===== src/rtl/cpu_types_pkg.sv =====
// Shared types for the MIPS core's memory arbiter.
//   arb_state_t : arbiter FSM state (IDLE / I_ACC / D_ACC)
//   arb_acc_t   : access latched at grant (address, write data, write flag)
//   BAD_DATA    : load value returned when the watchdog aborts an access
package cpu_types_pkg;

    typedef enum logic [1:0] {
        IDLE  = 2'd0,
        I_ACC = 2'd1,
        D_ACC = 2'd2
    } arb_state_t;

    typedef struct packed {
        logic [31:0] addr;
        logic [31:0] store;
        logic        wen;
    } arb_acc_t;

    localparam logic [31:0] BAD_DATA = 32'hBAD0_BAD0;

    // Streak counter holds values up to 15; watchdog counts up to 65535.
    localparam int STREAK_W = 4;
    localparam int WD_W     = 16;

endpackage


===== src/rtl/mem_arb_grant.sv =====
// Grant selection for the memory arbiter.
//   CLK, RST        : clock, synchronous active-high reset
//   i_req           : fetch read request (iREN)
//   d_ren, d_wen    : data read / write requests
//   ihit, dhit      : hit pulses currently on the arbiter outputs
//   idle            : arbiter FSM is in IDLE
//   grant_i/grant_d : one-hot grant, only asserted while idle
// Data wins over fetch except when fetch has waited out MAX_DSTREAK
// consecutive data grants; the streak counter lives here.
module mem_arb_grant
    import cpu_types_pkg::*;
#(
    parameter int MAX_DSTREAK = 4
) (
    input  logic CLK,
    input  logic RST,
    input  logic i_req,
    input  logic d_ren,
    input  logic d_wen,
    input  logic ihit,
    input  logic dhit,
    input  logic idle,
    output logic grant_i,
    output logic grant_d
);

    logic [STREAK_W-1:0] streak_q, streak_d;
    logic i_elig, d_elig, force_i;

    always_comb begin
        // A requester whose hit is showing this cycle still has its old
        // request up; ignore it so the finished access is not replayed.
        i_elig  = i_req & ~ihit;
        d_elig  = (d_ren | d_wen) & ~dhit;
        force_i = i_elig && (streak_q == STREAK_W'(MAX_DSTREAK));
        grant_d = idle & d_elig & ~force_i;
        grant_i = idle & i_elig & ~grant_d;

        streak_d = streak_q;
        if (grant_i) begin
            streak_d = '0;
        end else if (grant_d) begin
            if (!i_req) begin
                streak_d = '0;
            end else if (streak_q != STREAK_W'(MAX_DSTREAK)) begin
                streak_d = streak_q + 1'b1;
            end
        end
    end

    always_ff @(posedge CLK) begin
        if (RST) begin
            streak_q <= '0;
        end else begin
            streak_q <= streak_d;
        end
    end

endmodule


===== src/rtl/mem_arbiter.sv =====
// Single-ported RAM arbiter between instruction fetch and the MEM stage.
//   CLK, RST              : clock, synchronous active-high reset
//   iREN, iaddr           : fetch request (held until ihit) and address
//   ihit, iload           : fetch completion pulse and held fetch data
//   dREN, dWEN, daddr,
//   dstore                : data request (held until dhit), address, data
//   dhit, dload           : data completion pulse and held read data
//   ram_ren, ram_wen,
//   ram_addr, ram_store   : registered RAM strobes, address, write data
//   ram_load, ram_ready   : RAM read data and completion flag
//   timeout_err           : pulses with the hit of a watchdog-aborted access
// Handshake: a requester raises its request and keeps it and its address
// stable until its hit pulse; the RAM finishes an access by raising
// ram_ready for one cycle while a strobe is high.
module mem_arbiter
    import cpu_types_pkg::*;
#(
    parameter int MAX_DSTREAK = 4,
    parameter int TIMEOUT     = 64
) (
    input  logic        CLK,
    input  logic        RST,
    input  logic        iREN,
    input  logic [31:0] iaddr,
    output logic        ihit,
    output logic [31:0] iload,
    input  logic        dREN,
    input  logic        dWEN,
    input  logic [31:0] daddr,
    input  logic [31:0] dstore,
    output logic        dhit,
    output logic [31:0] dload,
    output logic        ram_ren,
    output logic        ram_wen,
    output logic [31:0] ram_addr,
    output logic [31:0] ram_store,
    input  logic [31:0] ram_load,
    input  logic        ram_ready,
    output logic        timeout_err
);

    arb_state_t      state_q, state_d;
    arb_acc_t        acc_q, acc_d;
    logic            ren_q, ren_d, wen_q, wen_d;
    logic            ihit_q, ihit_d, dhit_q, dhit_d, terr_q, terr_d;
    logic [31:0]     iload_q, iload_d, dload_q, dload_d;
    logic [WD_W-1:0] wd_q, wd_d, wd_inc;
    logic            grant_i, grant_d, done, abort;

    mem_arb_grant #(.MAX_DSTREAK(MAX_DSTREAK)) u_grant (
        .CLK     (CLK),
        .RST     (RST),
        .i_req   (iREN),
        .d_ren   (dREN),
        .d_wen   (dWEN),
        .ihit    (ihit_q),
        .dhit    (dhit_q),
        .idle    (state_q == IDLE),
        .grant_i (grant_i),
        .grant_d (grant_d)
    );

    // State register (plus all datapath flops).
    always_ff @(posedge CLK) begin
        if (RST) begin
            state_q <= IDLE;
            acc_q   <= '0;
            ren_q   <= 1'b0;
            wen_q   <= 1'b0;
            ihit_q  <= 1'b0;
            dhit_q  <= 1'b0;
            terr_q  <= 1'b0;
            iload_q <= '0;
            dload_q <= '0;
            wd_q    <= '0;
        end else begin
            state_q <= state_d;
            acc_q   <= acc_d;
            ren_q   <= ren_d;
            wen_q   <= wen_d;
            ihit_q  <= ihit_d;
            dhit_q  <= dhit_d;
            terr_q  <= terr_d;
            iload_q <= iload_d;
            dload_q <= dload_d;
            wd_q    <= wd_d;
        end
    end

    // Next state. ram_ready beats the watchdog when both land together.
    always_comb begin
        state_d = state_q;
        done    = 1'b0;
        abort   = 1'b0;
        wd_inc  = wd_q + 1'b1;
        case (state_q)
            IDLE: begin
                if (grant_d) begin
                    state_d = D_ACC;
                end else if (grant_i) begin
                    state_d = I_ACC;
                end
            end
            I_ACC, D_ACC: begin
                if (ram_ready) begin
                    done    = 1'b1;
                    state_d = IDLE;
                end else if ((TIMEOUT > 0) && (wd_inc == WD_W'(TIMEOUT))) begin
                    abort   = 1'b1;
                    state_d = IDLE;
                end
            end
            default: state_d = IDLE;
        endcase
    end

    // Outputs and latched datapath.
    always_comb begin
        acc_d   = acc_q;
        ren_d   = ren_q;
        wen_d   = wen_q;
        ihit_d  = 1'b0;
        dhit_d  = 1'b0;
        terr_d  = 1'b0;
        iload_d = iload_q;
        dload_d = dload_q;
        wd_d    = wd_q;
        if (state_q == IDLE) begin
            if (grant_d || grant_i) begin
                acc_d.addr  = grant_d ? daddr : iaddr;
                acc_d.store = grant_d ? dstore : '0;
                // A data request with both strobes up is a write.
                acc_d.wen   = grant_d & dWEN;
                ren_d       = grant_i | (grant_d & ~dWEN);
                wen_d       = grant_d & dWEN;
                wd_d        = '0;
            end
        end else if (done || abort) begin
            ren_d  = 1'b0;
            wen_d  = 1'b0;
            terr_d = abort;
            if (state_q == I_ACC) begin
                ihit_d  = 1'b1;
                iload_d = abort ? BAD_DATA : ram_load;
            end else begin
                dhit_d = 1'b1;
                if (abort) begin
                    dload_d = BAD_DATA;
                end else if (!acc_q.wen) begin
                    dload_d = ram_load;
                end
            end
        end else begin
            wd_d = wd_inc;
        end
    end

    assign ihit        = ihit_q;
    assign iload       = iload_q;
    assign dhit        = dhit_q;
    assign dload       = dload_q;
    assign ram_ren     = ren_q;
    assign ram_wen     = wen_q;
    assign ram_addr    = acc_q.addr;
    assign ram_store   = acc_q.store;
    assign timeout_err = terr_q;

endmodule


===== config.mk =====
export PLATFORM = asap7
export DESIGN_NAME = mem_arbiter
export DESIGN_NICKNAME = d
export VERILOG_FILES = /design/src/rtl/cpu_types_pkg.sv /design/src/rtl/mem_arb_grant.sv /design/src/rtl/mem_arbiter.sv
export SDC_FILE = /design/constraint.sdc
export NUM_CORES = 1
export LEC_CHECK = 0
export BUFFER_PORTS_ARGS = -buffer_cell BUFx2_ASAP7_75t_R
export CORE_MARGIN = 1.2
export CORE_UTILIZATION = 57
export CORNER = TC
export DETAILED_ROUTE_END_ITERATION = 8
export PLACE_DENSITY_LB_ADDON = 0.15
export SLEW_MARGIN = 20
export SYNTH_ARGS = -nofsm -noshare
export SYNTH_HDL_FRONTEND = slang
export SYNTH_SLANG_ARGS = --single-unit
export TNS_END_PERCENT = 30

===== constraint.sdc =====
# times in ps, capacitances in fF
create_clock -name CLK -period 695 [get_ports CLK]
set_clock_uncertainty 15 [all_clocks]
set_input_delay 69.5 -clock CLK [delete_from_list [all_inputs] [get_ports CLK]]
set_output_delay 69.5 -clock CLK [all_outputs]
set_load 2 [all_outputs]

# Word-level counts from Yosys, hierarchy flattened
# Index checks and enable logic that the tools add are counted.
[totals]
wordCells = 86
reg_bits = 156
output_inout_bits = 133
in_bits = 134
[classes]
eq_ne = 11
n_addsub = 2
n_reduce_logical = 15
muxes = 27
bitwise_logic = 18
[ops]
columns = ["operator", "n"]
rows = [
  ["two-way mux 32 bit", 5],
  ["two-way mux 16 bit", 3],
  ["adder 16 x 1 -> 16 bit, second input constant", 1],
  ["== test 16 x 7 -> 1 bit, second input constant", 1],
  ["two-way mux 1 bit", 12],
  ["AND reduction 2 bit", 5],
  ["AND 1 bit", 8],
  ["two-way mux 2 bit", 4],
  ["two-way mux 4 bit", 2],
  ["NOT 1 bit", 8],
  ["!= test 2 x 1 -> 1 bit, second input constant", 3],
  ["!= test 3 bit, second input constant", 2],
  ["adder 4 x 1 -> 4 bit, second input constant", 1],
  ["== test 4 x 3 -> 1 bit, second input constant", 1],
  ["!= test 4 x 3 -> 1 bit, second input constant", 1],
  ["case mux 2 bit (2 select lines)", 1],
  ["AND reduction 4 bit", 1],
  ["OR reduction 2 bit", 2],
  ["AND reduction 3 bit", 1],
  ["OR reduction 3 bit", 1],
  ["== test 2 x 1 -> 1 bit, second input constant", 1],
  ["== test 2 bit, second input constant", 1],
  ["logical NOT 2 bit", 1],
  ["logical OR 1 bit", 2],
  ["other kinds (4)", 5],
]

# Logic depth before layout (Yosys ltp)
# Gate-level depths: netlist of run 1.
[logic_depth]
ltp_word = 10
mapped_depth = 12

# By module
# Synthesis of run 1 repeated with hierarchy kept, for this count alone.
[hier_totals]
hier_cells = 1010
area_unflattened_um2 = 121.233
[modules_own_cells]
columns = ["module", "cells_each", "seq_area_each_um2", "n_inst", "area_per_inst_um2"]
rows = [
  ["mem_arbiter", 975, 44.323, 1, 117.209],
  ["mem_arb_grant", 35, 1.166, 1, 4.024],
]

# Worst setup path before layout of run 1
# Ideal clock, no wire load.
[synth_path]
path_kind = "register to register"
start = "register wd_q[0]"
end = "register dload_q[17], in the netlist dload[17]"
stages_incl_launch_ff = 13
t_required_ps = 659.0
setup_ps = 21.0
period_less_slack_ps = 443.7
path_slack_ps = 251.3
t_arrival_ps = 407.6
cell_sequence = "DFFHQNx1 > OR3x1 > BUFx2 > OR3x2 > OA21x2 > OA211x2 > AND3x2 > BUFx6f > OA211x2 > BUFx6f > BUFx6f > OR3x1 > OAI21x1"
[synth_between]
elab_chain_len = 7
[synth_lines]
columns = ["element", "line_no", "source"]
rows = [
  ["start, declared", "mem_arbiter.sv:47", "logic [WD_W-1:0] wd_q, wd_d, wd_inc;"],
  ["start signal, assigned", "mem_arbiter.sv:86", "wd_q <= wd_d;"],
  ["adder 16 x 1 -> 16 bit (*)", "mem_arbiter.sv:95", "wd_inc = wd_q + 1'b1;"],
  ["== test 16 x 7 -> 1 bit (*)", "mem_arbiter.sv:108", "end else if ((TIMEOUT > 0) && (wd_inc == WD_W'(TIMEOUT))) begin"],
  ["two-way mux 1 bit (*)", "mem_arbiter.sv:108", ""],
  ["two-way mux 1 bit (*)", "mem_arbiter.sv:105", "if (ram_ready) begin"],
  ["two-way mux 1 bit (*)", "mem_arbiter.sv:96", "case (state_q)"],
  ["!= test 2 x 1 -> 1 bit (no line) / logical OR 1 bit (equally long branches)", "--", ""],
  ["AND reduction 4 bit (no line)", "--", ""],
  ["end signal, assigned", "mem_arbiter.sv:85", "dload_q <= dload_d;"],
  ["end, declared", "mem_arbiter.sv:46", "logic [31:0] iload_q, iload_d, dload_q, dload_d;"],
]
# Every way passes the cells marked *; elsewhere a longest branch is shown, timed or not.
# A chain may end at the register's enable or synchronous reset.

# Worst setup path after layout of run 1
[layout_path]
start = "register wd_q[0]"
end = "register dload_q[6], in the netlist dload[6]"
# Same word-level chain as after synthesis.

==> results.md, run 1 <==
Outcome:
- The flow ran to the end, and the final reports show no timing, DRC or antenna violations.

Worst setup path:
- The data required time of the worst path is ~750 ps.
- The highest net fanout along the worst path is 48.
- The register-to-register setup slack is approximately 120 ps.
- The type of origin of the critical path is a flop.
- The maximum cell stage delay along the critical path is between 100 and 150 ps.
- In this design, the largest share of critical-path delay is due to simple AND/OR/NAND/NOR gates.
- The data arrival time at the worst-slack endpoint is 630 ps.
- The class of the most critical setup path is reg -> reg.
- The highest-delay cell along the critical path is OA211x2.
- The most repeated library cell on the critical path is OA21x2.
- Walking the worst path, the cells encountered are OR3x1 -> OR3x2 -> OR2x2 -> AOI22x1 -> AND3x2 -> OA211x2 -> OA21x2 -> OA21x2.
- The count of buffer and inverter cells on the critical path is 0.
- The sort of element at the end of the critical path is a flop.

Finish:
- The share of final-layout standard cells stronger than drive strength 1 is around two fifths.
- The library cells used most frequently in the layout, excluding fill and tap cells, are 330 x BUFx2, 219 x INVx1, 156 x DFFHQNx1, 77 x OR3x1.
- The number of nets in the final layout is ~1400.
- Relative to the synthesized area, the layout overhead comes to 21.2%.
- Leaving out fill and tap cells, the most frequent cell in the layout is BUFx2.
- Cells fill ~70% of the core in the end.
- The repair_antennas step left the layout with diodes totalling 0.
- The finished layout holds about 1300 standard cells, fillers aside.

Drt:
- The count of nets left with antenna violations once routing finished came out at 0.
- The detailed router placed around 9000 vias in this run.
- The M4 wire length is around 280 um.
- The post-detailed-route via-to-cell ratio is between 6 and 7.
- The detailed router put a total of 903 um of wire on M2.
- The per-cell routed wire length is 1.83 um.
- In the routed design, unresolved DRC markers number 0.
- The number of iterations in the first detailed-routing pass is 3.
- The first routing iteration left between 300 and 400 violations.
- The M3 wire length is around 1100 um.
- The final layout contains routed wiring with a total length of 2460 um.

Power and ir drop:
- In this run the power density over the cells is between 5000 and 6000 mW/mm^2.
- IR analysis of the VDD net gives a maximum drop of 2.09 mV.
- The sum of internal, switching and leakage power is a little under 0.8 mW.
- For this design the static power due to leakage is between 100 and 150 nW.

Clocking:
- Counting the buffers created by CTS gives 17.
- The later pin in the worst-skew pair is clocked with a latency of 84 ps.
- The TritonCTS clock tree is built.
- Clock-pin slew was measured on the worst setup and hold paths at between 15 and 20 ps.
- The clock passes through at most 2 buffers.
- In this run the number of H-tree levels came out at 4.
- The number of instances resized during post-cts repair is 0.
- The cell at the root of the clock tree is BUFx4.
- The tree built by TritonCTS fans out to 156 sinks.

STA:
- The final number of max-transition violations is 0.
- The count of endpoints failing hold in the final timing report came to 0.
- The setup TNS is 0 ps.
- Setup violations remaining at the end of the flow were counted as 0.
- The worst-case headroom to the max-slew limit is about a quarter.
- Setup repair after global routing left no endpoint under its margin.
- Of the available clock period, the critical path in the final layout requires about 83%.
- The top achievable clock speed is 1740 MHz.
- The actual transition at the worst max-transition pin is about 240 ps.
- Across all setup checks in the final design, the least slack found is between 100 and 150 ps.
- The worst path in the final design needs a cycle of roughly 570 ps, including I/O delays and setup.

Global routing:
- Global routing used between 10% and 20% of the available tracks.
- The total global routing overflow is 0.
- The maximum number of pins on one net before global-route repair is 71.
- The first global-routing pass estimated 3870 um of wire.
- The number of global-route vias before repair was slightly above 8000.

Place:
- Detailed placement ended at an HPWL of 1670 um.
- The number of cells after detailed placement is between 1000 and 1500.
- The final estimated routing congestion in global placement is between 0.5 and 0.6.
- Timing analysis after detailed placement gives a worst setup slack of about 120 ps.
- The count of input and output buffers is between 200 and 300.

Synth:
- The number of nets handed over by synthesis was 1138.
- After Yosys synthesis, full adders, half adders and majority gates account for 0% of the synthesized area.
- The dominant combinational cell family by area after synthesis is compound AO/OA/AOI/OAI gates.
- Synthesis instantiated 29 different standard cells from the library.
- The fraction of the mapped netlist area in simple logic gates is between 20% and 30%.
- Dividing the synthesized area by the synthesized cell count gives approximately 0.11 um^2.
- The total of flip-flops plus latches after synthesis is 156.
- Synthesis produced between 1000 and 1500 cells.
- The compound-gate portion of the synthesized area is roughly 23%.
- The combined area of all synthesized cells is 115 um^2.
- For this run, the number of Yosys warnings is 1.
- Of the total synthesized cell area, the portion taken by XOR and XNOR cells is less than 1%.
- The sequential area share after synthesis is 39.6%.

Floorplan:
- During I/O placement, the number of pins put on the boundary was ~270.
- The total die area is 275 um^2.
- The floorplan has 52 rows.
- The vertical die dimension is 16.6 um.
- The chip width is 16.6 um.
- For this configuration, the core starts out at a cell density of ~58%.
- The total area inside the core boundary comes to ~200 um^2.

Min path:
- In this run the worst hold path is classified as in -> reg.

Job:
- The number of max-capacitance violations reported is 0.
## cells in the mapped netlist
library cell | count | area share, %
AOI22x1 | 1 | 0.13
BUFx2 | 128 | 8.1
AO21x1 | 20 | 1.5
AND4x1 | 8 | 0.71
AO32x1 | 39 | 4.0
AOI21x1 | 37 | 3.8
NOR2x1 | 50 | 3.8
OR5x1 | 3 | 0.30
INVx1 | 220 | 8.4
AND3x2 | 1 | 0.089
OA21x2 | 43 | 3.8
BUFx6f | 5 | 0.63
OR3x2 | 1 | 0.089
NAND2x1 | 70 | 5.3
AND2x2 | 24 | 1.8
OR3x1 | 77 | 5.9
AOI211x1 | 1 | 0.15
OAI21x1 | 20 | 2.0
BUFx3 | 4 | 0.30
XNOR2x1 | 1 | 0.15
OA31x2 | 1 | 0.19
OR2x2 | 6 | 0.46
DFFHQNx1 | 156 | 40
AND3x1 | 8 | 0.61
NAND3x1 | 1 | 0.14
OR4x1 | 6 | 0.53
NOR3x1 | 2 | 0.28
AO33x2 | 1 | 0.13
OA211x2 | 70 | 7.1
## tightest hold or removal path, stage by stage
cell and delay (ps):
BUFx2 16, INVx1 7, OR3x1 15, OAI21x1 9
## cells by family (layout without fill, tap and decap cells)
| logic type | after synthesis | after routing |
|---|---|---|
| buffers and inverters | 357 | 589 |
| AOI/OAI and AO/OA | 233 | 233 |
| DFF | 156 | 156 |
| xor gates and xnor gates | 1 | 1 |
| and+or+nand+nor | 257 | 257 |
## registers in the layout, summed over array words and instances, names as in the netlist, 2 cells and up
| signal | count |
|---|---|
| dload | 32 |
| iload | 32 |
| ram_addr | 32 |
| ram_store | 32 |
| wd_q | 16 |
| u_grant.streak_q | 4 |
| state_q | 2 |
## power by group
group	switching, mW	internal, mW
registers	0.0122	0.299
clock network	0.115	0.177
logic	0.0936	0.0841
## final timing paths
kind,end,cells past startpoint,startpoint
setup / recovery,dload[6],8,wd_q[0]
hold / removal,dload[14],4,ram_load[14]
setup reg to reg,dload[6],8,wd_q[0]
hold reg to reg,dload[16],2,dload[16]
## final cells by class
| class | instances | area (um^2) |
|---|---|---|
| fill | 1067 | 59.3 |
| multi-input combinational | 491 | 49.4 |
| sequential | 156 | 45.5 |
| timing repair buffer | 337 | 24.7 |
| inverter | 220 | 9.64 |
| clock buffer | 24 | 5.55 |
| tap | 104 | 3.03 |
| clock inverter | 8 | 1.53 |
## per-layer routing
| layer | up-vias | GRT usage [%] | part of all wire [%] |
|---|---|---|---|
| M5 | 0 | 5.09 | 6.7 |
| M6 | 0 | 0 | 0 |
| M3 | 561 | 19.0 | 45 |
| M1 | 3616 | - | - |
| M4 | 173 | 4.99 | 11 |
| M2 | 4404 | 22.8 | 37 |
| M7 | - | 0 | 0 |
## per-stage QoR
stage	hold WS, ps	cell area [um^2]
after floorplan	46.3	115
after global placement	48.0	127
after detailed placement	47.6	127
after CTS	0.00155	138
after global routing	0.816	139
final	2.96	139
## what timing repair did
item                      in CTS  in global routing
hold endpoints to repair      43                 22
setup buffers                  0                  0
hold buffers                  43                 22
Note: power is estimated with default switching activity, not from simulation.
==> run 2: changes to the inputs <==
Settings changed: CORE_UTILIZATION 57 to 53.
Clock period 695 ps to 540 ps, I/O delays scaled along.
==> results.md, run 2 (synthesized netlist as in run 1, its figures left out) <==
Finish:
- The top cell types in the final layout, fill and taps aside, are 411 x BUFx2, 219 x INVx1, 156 x DFFHQNx1, 77 x OR3x1.
- The library cell used most frequently in the layout, excluding fill and tap cells, is BUFx2.
- The antenna diode instance count is 0 (unchanged).
- The core occupancy in the finished layout came to 69.3% (-0.83 points).
- The total of fill cells in the finished design was 1133 (+6.2%).
- The share of final-layout standard cells stronger than drive strength 1 is 45.5% (+3.7 points).
- The synthesis-to-layout area growth is 26.3%.
- The number of nets in the final layout was 1442 (+6.3%).

STA:
- The top achievable clock speed is 2060 MHz (+18%).
- Setup repair after global routing left no endpoint under its margin.
- The minimum clock period after layout is 486 ps (-87.9 ps).
- The final number of max-transition violations is 0 (unchanged).
- The final period utilization is 90.0% (+7.4 points).
- The setup TNS was 0 ps (unchanged).
- The number of failing setup endpoints in the final timing report was 0 (unchanged).
- The final worst-path setup slack was 53.9 ps (-67.1 ps).
- The smallest hold slack is 4.27 ps (+1.31 ps).
- The worst-case headroom to the max-slew limit is 13.2% (-13 points).
- The actual transition at the worst max-transition pin is 278 ps (+42.3 ps).
- The count of endpoints failing hold in the final timing report is 0 (unchanged).

Clocking:
- The clock-pin slew of the registers on the worst-case setup and hold paths is 16 ps (about the same).
- The number of buffers inserted to repair setup after CTS is 0 (unchanged).
- The insertion delay of the later-clocked pin in the worst-skew pair is 84 ps (about the same).
- The number of clock sinks seen by CTS was 156 (unchanged).
- The number of buffers inserted during clock tree synthesis came to 17 (unchanged).
- The maximum level of the CTS H-tree was 4 (unchanged).
- Clock tree synthesis selected as its root buffer the cell BUFx4.
- TritonCTS built the clock tree.
- The largest buffer count on any clock path was 2 (unchanged).

Job:
- The number of max-capacitance violations reported is 0 (unchanged).

Power and ir drop:
- The sum of internal, switching and leakage power came to 0.995 mW (+27%).
- The leakage power figure is 133 nW (+4.7%).
- The portion of total power attributed to combinational logic is 24.2% (+1.4 points).
- The proportion of power drawn by the clock network is 35.6% (-1.8 points).
- The largest vdd supply drop is 3.13 mV (+50%).
- The part of the total power dissipated in sequential elements is 40.2% (+0.4 points).
- The switching part of the total power was 28.2% (-0.096 points).
- The ratio of total power to cell area is 6860 mW/mm^2 (+22%).
- The net switching component of the power is 0.281 mW (+27%).
- The internal power contribution is 0.714 mW (+28%).

Global routing:
- The total global routing overflow is 0 (unchanged).
- The first-pass GRT wire length is 4110 um (+6.3%).
- The maximum number of pins on one net before global-route repair came to 102 (+44%).
- The number of global-route vias before repair is 8648 (+6.9%).
- The global-route usage over all layers is 10.4% (-0.13 points).

Min path:
- The startpoint of the worst hold path is daddr[26].
- The cell depth of the worst hold path is 3 (-1).
- The worst hold path endpoint is ram_addr[26].
- The worst hold path belongs to the class in -> reg.

Worst setup path:
- The origin of the worst setup path is wd_q[0].
- The class of the most critical setup path is reg -> reg.
- The critical register-to-register path endpoint is dload[23].
- The depth of the worst register-to-register path is 9 (+1).
- The data arrival time at the worst-slack endpoint is 549 ps (-81 ps).
- In this run the critical register-to-register path is launched from wd_q[0].
- The type of origin of the critical path is a flop.
- The highest net fanout along the worst path is 32 (-33%).
- The sort of element at the end of the critical path is a flop.
- The data required time of the worst path is 603 ps (-148 ps).
- The register-to-register setup slack was 54 ps (-67 ps).

Place:
- The final estimated routing congestion in global placement came to 0.556 (-0.50%).
- The count of input and output buffers is 266 (unchanged).
- The pre-CTS worst setup slack is 59.0 ps (-64.5 ps).
- The post-detailed-placement half-perimeter wirelength came to 1690 um (+1.3%).

Floorplan:
- The number of primary I/O pins is 267 (unchanged).
- The total die area is 293 um^2 (+6.4%).
- The vertical die dimension is 17.1 um (+3.2%).
- The effective utilization at floorplan is 54.9% (-3.0 points).
- The chip width is 17.1 um (+3.2%).
- The core footprint is 209 um^2 (+5.4%).
- The number of core rows is 53 (+1.9%).

Drt:
- The number of design-rule violations left by the first detailed-router iteration is 335 (+5.7%).
- The number of iterations in the first detailed-routing pass was 4 (+1).
- The remaining antenna violation count after routing was 0 (unchanged).
- The total wire length is 2580 um (+5.2%).
- The total number of vias is 9150 (+4.5%).
- The per-cell routed wire length came to 1.81 um (-1.2%).
- The post-detailed-route via-to-cell ratio came to 6.42 (-1.8%).
- The remaining routing DRC violations is 0 (unchanged).

Outcome:
- The run finished with clean final reports.
## run 2: changes by cell type in the layout (fill, tap and decap cells not counted), sizes merged
cell     delta
CKINVDC     -1
BUF        +85
## run 2: how the worst max path moves through the flow
stage | end | slack, ps
after floorplan | dload[17] | 96
after global placement | dload[29] | 66
after detailed placement | dload[25] | 59
after CTS | dload[31] | 56
after global routing | dload[23] | 42
final | dload[23] | 54
## run 2: power groups by stage
stage	registers [mW]	logic, mW	clock network [mW]
after floorplan	0.409	0.187	0
after detailed placement	0.412	0.221	0
after CTS	0.401	0.238	0.358
after global routing	0.402	0.253	0.367
after global placement	0.412	0.220	0
final	0.401	0.241	0.354
## run 2: cell type report
cell class	count	area (um^2)	share of cell area, %
Sequential cell	156	45.5	31.3
Timing Repair Buffer	422	31.1	21.4
Multi-Input combinational cell	491	49.4	34.0
Clock inverter	7	1.12	0.774
Tap cell	106	3.09	2.13
Inverter	220	9.64	6.64
Clock buffer	24	5.28	3.64
## run 2: metal layers
metal	wire [um]	up-vias	global-route usage, %	part of all wire, %
M1	-	3785	-	-
M4	296	174	5.06	11
M7	0	-	0	0
M2	923	4584	22.2	36
M3	1210	607	19.7	47
M5	156	0	4.14	6.0
M6	0	0	0	0
## run 2: repair_timing
action / in CTS / in global routing
hold buffers: 130 / 15
hold endpoints to repair: 120 / 15
resized for setup: 0 / 0
## run 2: stage by stage
step | cells | instance area (um^2)
CTS | 1411 | 144
finish | 1426 | 145
global placement | 1250 | 128
floorplan | 1004 | 115
detailed placement | 1250 | 128
global route | 1426 | 145
## run 2: critical path: stages, from the launching register on
cell and delay, ps:
DFFHQNx1 72, OR3x1 69, OR3x2 60, OA21x2 30, OA211x2 36, AO21x1 28, OA211x2 65, BUFx6f 43
OA21x2 29, OA21x2 24
==> run 3: changes to the inputs <==
Settings changed: CELL_PAD_IN_SITES_DETAIL_PLACEMENT set to 1, CELL_PAD_IN_SITES_GLOBAL_PLACEMENT set to 1, CORE_ASPECT_RATIO set to 1.5, CORE_UTILIZATION 53 to 40.
==> results.md, run 3 (synthesized netlist as in run 1, its figures left out) <==
STA:
- The minimum clock period after layout is 474 ps (-12.1 ps).
- The number of failing setup endpoints in the final timing report was 0 (unchanged).
- The actual transition at the worst max-transition pin is 251 ps (-26.9 ps).
- The setup TNS was 0 ps (unchanged).
- The top achievable clock speed is 2110 MHz (+2.5%).
- Setup repair after global routing left no endpoint under its margin.
- The final period utilization is 87.8% (-2.2 points).
- The final number of max-transition violations was 0 (unchanged).
- The worst-case headroom to the max-slew limit is 21.6% (+8.4 points).
- The count of endpoints failing hold in the final timing report is 0 (unchanged).

Worst setup path:
- The highest net fanout along the worst path came to 29 (-9.4%).
- The critical path is of the reg -> reg type.
- The data arrival time at the worst-slack endpoint came to 538 ps (-11 ps).
- The startpoint of the lowest-slack register-to-register path is wd_q[0].
- The register-to-register setup slack is 66 ps (+12 ps).
- STA classifies the critical path startpoint as a flop.
- The data required time of the worst path is 604 ps (about the same).
- The sort of element at the end of the critical path is a flop.
- The origin of the worst setup path is wd_q[0].

Min path:
- The startpoint of the worst hold path is ram_load[3].
- The path class of the lowest-slack min-delay path is in -> reg.

Drt:
- The total number of vias is 9446 (+3.2%).
- The per-cell routed wire length came to 2.03 um (+12%).
- The total wire length was 3070 um (+19%).
- The number of iterations in the first detailed-routing pass is 4 (unchanged).
- The remaining routing DRC violations is 0 (unchanged).
- The post-detailed-route via-to-cell ratio is 6.26 (-2.4%).
- The remaining antenna violation count after routing was 0 (unchanged).
- The number of design-rule violations left by the first detailed-router iteration came to 204 (-39%).

Finish:
- The synthesis-to-layout area growth is 29.2%.
- The antenna diode instance count is 0 (unchanged).
- The top cell types in the final layout, fill and taps aside, are 442 x BUFx2, 219 x INVx1, 156 x DFFHQNx1, 77 x OR3x1.
- The share of final-layout standard cells stronger than drive strength 1 is 47.1% (+1.5 points).
- The most common cell after layout, fill and taps aside is BUFx2.
- The number of nets in the final layout is 1477 (+2.4%).
- The core occupancy in the finished layout came to 52.5% (-17 points).

Power and ir drop:
- The portion of total power attributed to combinational logic is 25.0% (+0.8 points).
- The sum of internal, switching and leakage power is 0.991 mW (-0.43%).
- The internal power contribution is 0.710 mW (-0.67%).
- The proportion of power drawn by the clock network is 34.5% (-1.1 points).
- The ratio of total power to cell area is 6670 mW/mm^2 (-2.7%).
- The leakage power figure came to 135 nW (+1.8%).
- The net switching component of the power is 0.281 mW (+0.17%).
- The switching part of the total power came to 28.4% (+0.17 points).
- The part of the total power dissipated in sequential elements was 40.5% (+0.3 points).
- The largest vdd supply drop is 2.16 mV (-31%).

Global routing:
- The global-route usage over all layers is 9.90% (-0.50 points).
- The number of global-route vias before repair is 9476 (+9.6%).
- The total global routing overflow was 0 (unchanged).
- The maximum number of pins on one net before global-route repair came to 93 (-8.8%).
- The first-pass GRT wire length is 4780 um (+16%).

Floorplan:
- The total die area is 376 um^2 (+28%).
- The effective utilization at floorplan was 40.7% (-14 points).
- The vertical die dimension is 23.2 um (+35%).
- The number of primary I/O pins is 267 (unchanged).
- The number of core rows was 76 (+43%).
- The core footprint is 283 um^2 (+35%).
- The chip width was 16.2 um (-5.2%).

Clocking:
- The cell at the root of the clock tree is BUFx4.
- The maximum level of the CTS H-tree was 4 (unchanged).
- The number of instances resized during post-cts repair is 0 (unchanged).
- The largest buffer count on any clock path is 2 (unchanged).
- The number of buffers inserted during clock tree synthesis is 17 (unchanged).
- The insertion delay of the later-clocked pin in the worst-skew pair came to 86 ps (+3 ps).
- The clock-pin slew of the registers on the worst-case setup and hold paths came to 16 ps (about the same).
- The number of clock sinks seen by CTS is 156 (unchanged).
- TritonCTS built the clock tree.

Job:
- The number of max-capacitance violations reported is 0 (unchanged).

Place:
- The post-detailed-placement half-perimeter wirelength was 1990 um (+18%).
- The final estimated routing congestion in global placement is 0.544 (-2.1%).
- The count of input and output buffers is 266 (unchanged).

Outcome:
- The run finished with clean final reports.
run 3: layout make-up:
cell class                 instances  area (um^2)
fill                            2147          134
multi-input combinational        491         49.4
sequential                       156         45.5
timing repair buffer             457         33.8
inverter                         220         9.64
clock buffer                      28         5.32
tap                              152         4.43
clock inverter                     4        0.408
run 3: final timing paths:
path	to	cells past startpoint
worst max-delay path	dload[15]	9
worst min register to register	dload[16]	2
worst max register to register	dload[15]	9
worst min-delay path	dload[3]	5
run 3: worst max-delay path, stage by stage (launching register included):
cell and delay, ps:
DFFHQNx1 71, OR3x1 70, OR3x2 61, OA21x2 31, OA211x2 36, AO21x1 29, OA211x2 43, BUFx3 44
OA21x2 34, OA21x2 23
run 3: timing repair:
action	in CTS	in global routing
setup endpoints to repair	0	0
endpoints found under the hold margin	132	2
hold buffers	174	1
setup buffers	0	0
run 3: power by group through the flow:
stage	clock network (mW)	registers [mW]	logic (mW)
finish	0.342	0.401	0.248
global route	0.359	0.402	0.262
CTS	0.347	0.401	0.248
detailed placement	0	0.412	0.225
global placement	0	0.412	0.224
floorplan	0	0.409	0.187
run 3: layer usage:
metal	track usage [%]	share of wire (%)	wire length, um
M5	3.05	3.5	106
M7	0	0	0
M6	0	0	0
M2	20.4	38	1160
M3	19.9	48	1460
M4	4.95	11	336
run 3: through the flow:
step	setup slack, ps	instances	cell area, um^2	hold slack, ps
2_1_floorplan	96.3	1004	115	46.3
6_report	66.0	1508	148	4.81
5_1_grt	51.9	1508	148	0.00194
3_5_place_dp	71.3	1301	130	47.8
4_1_cts	68.1	1507	148	0.0434
3_3_place_gp	77.8	1301	130	48.2
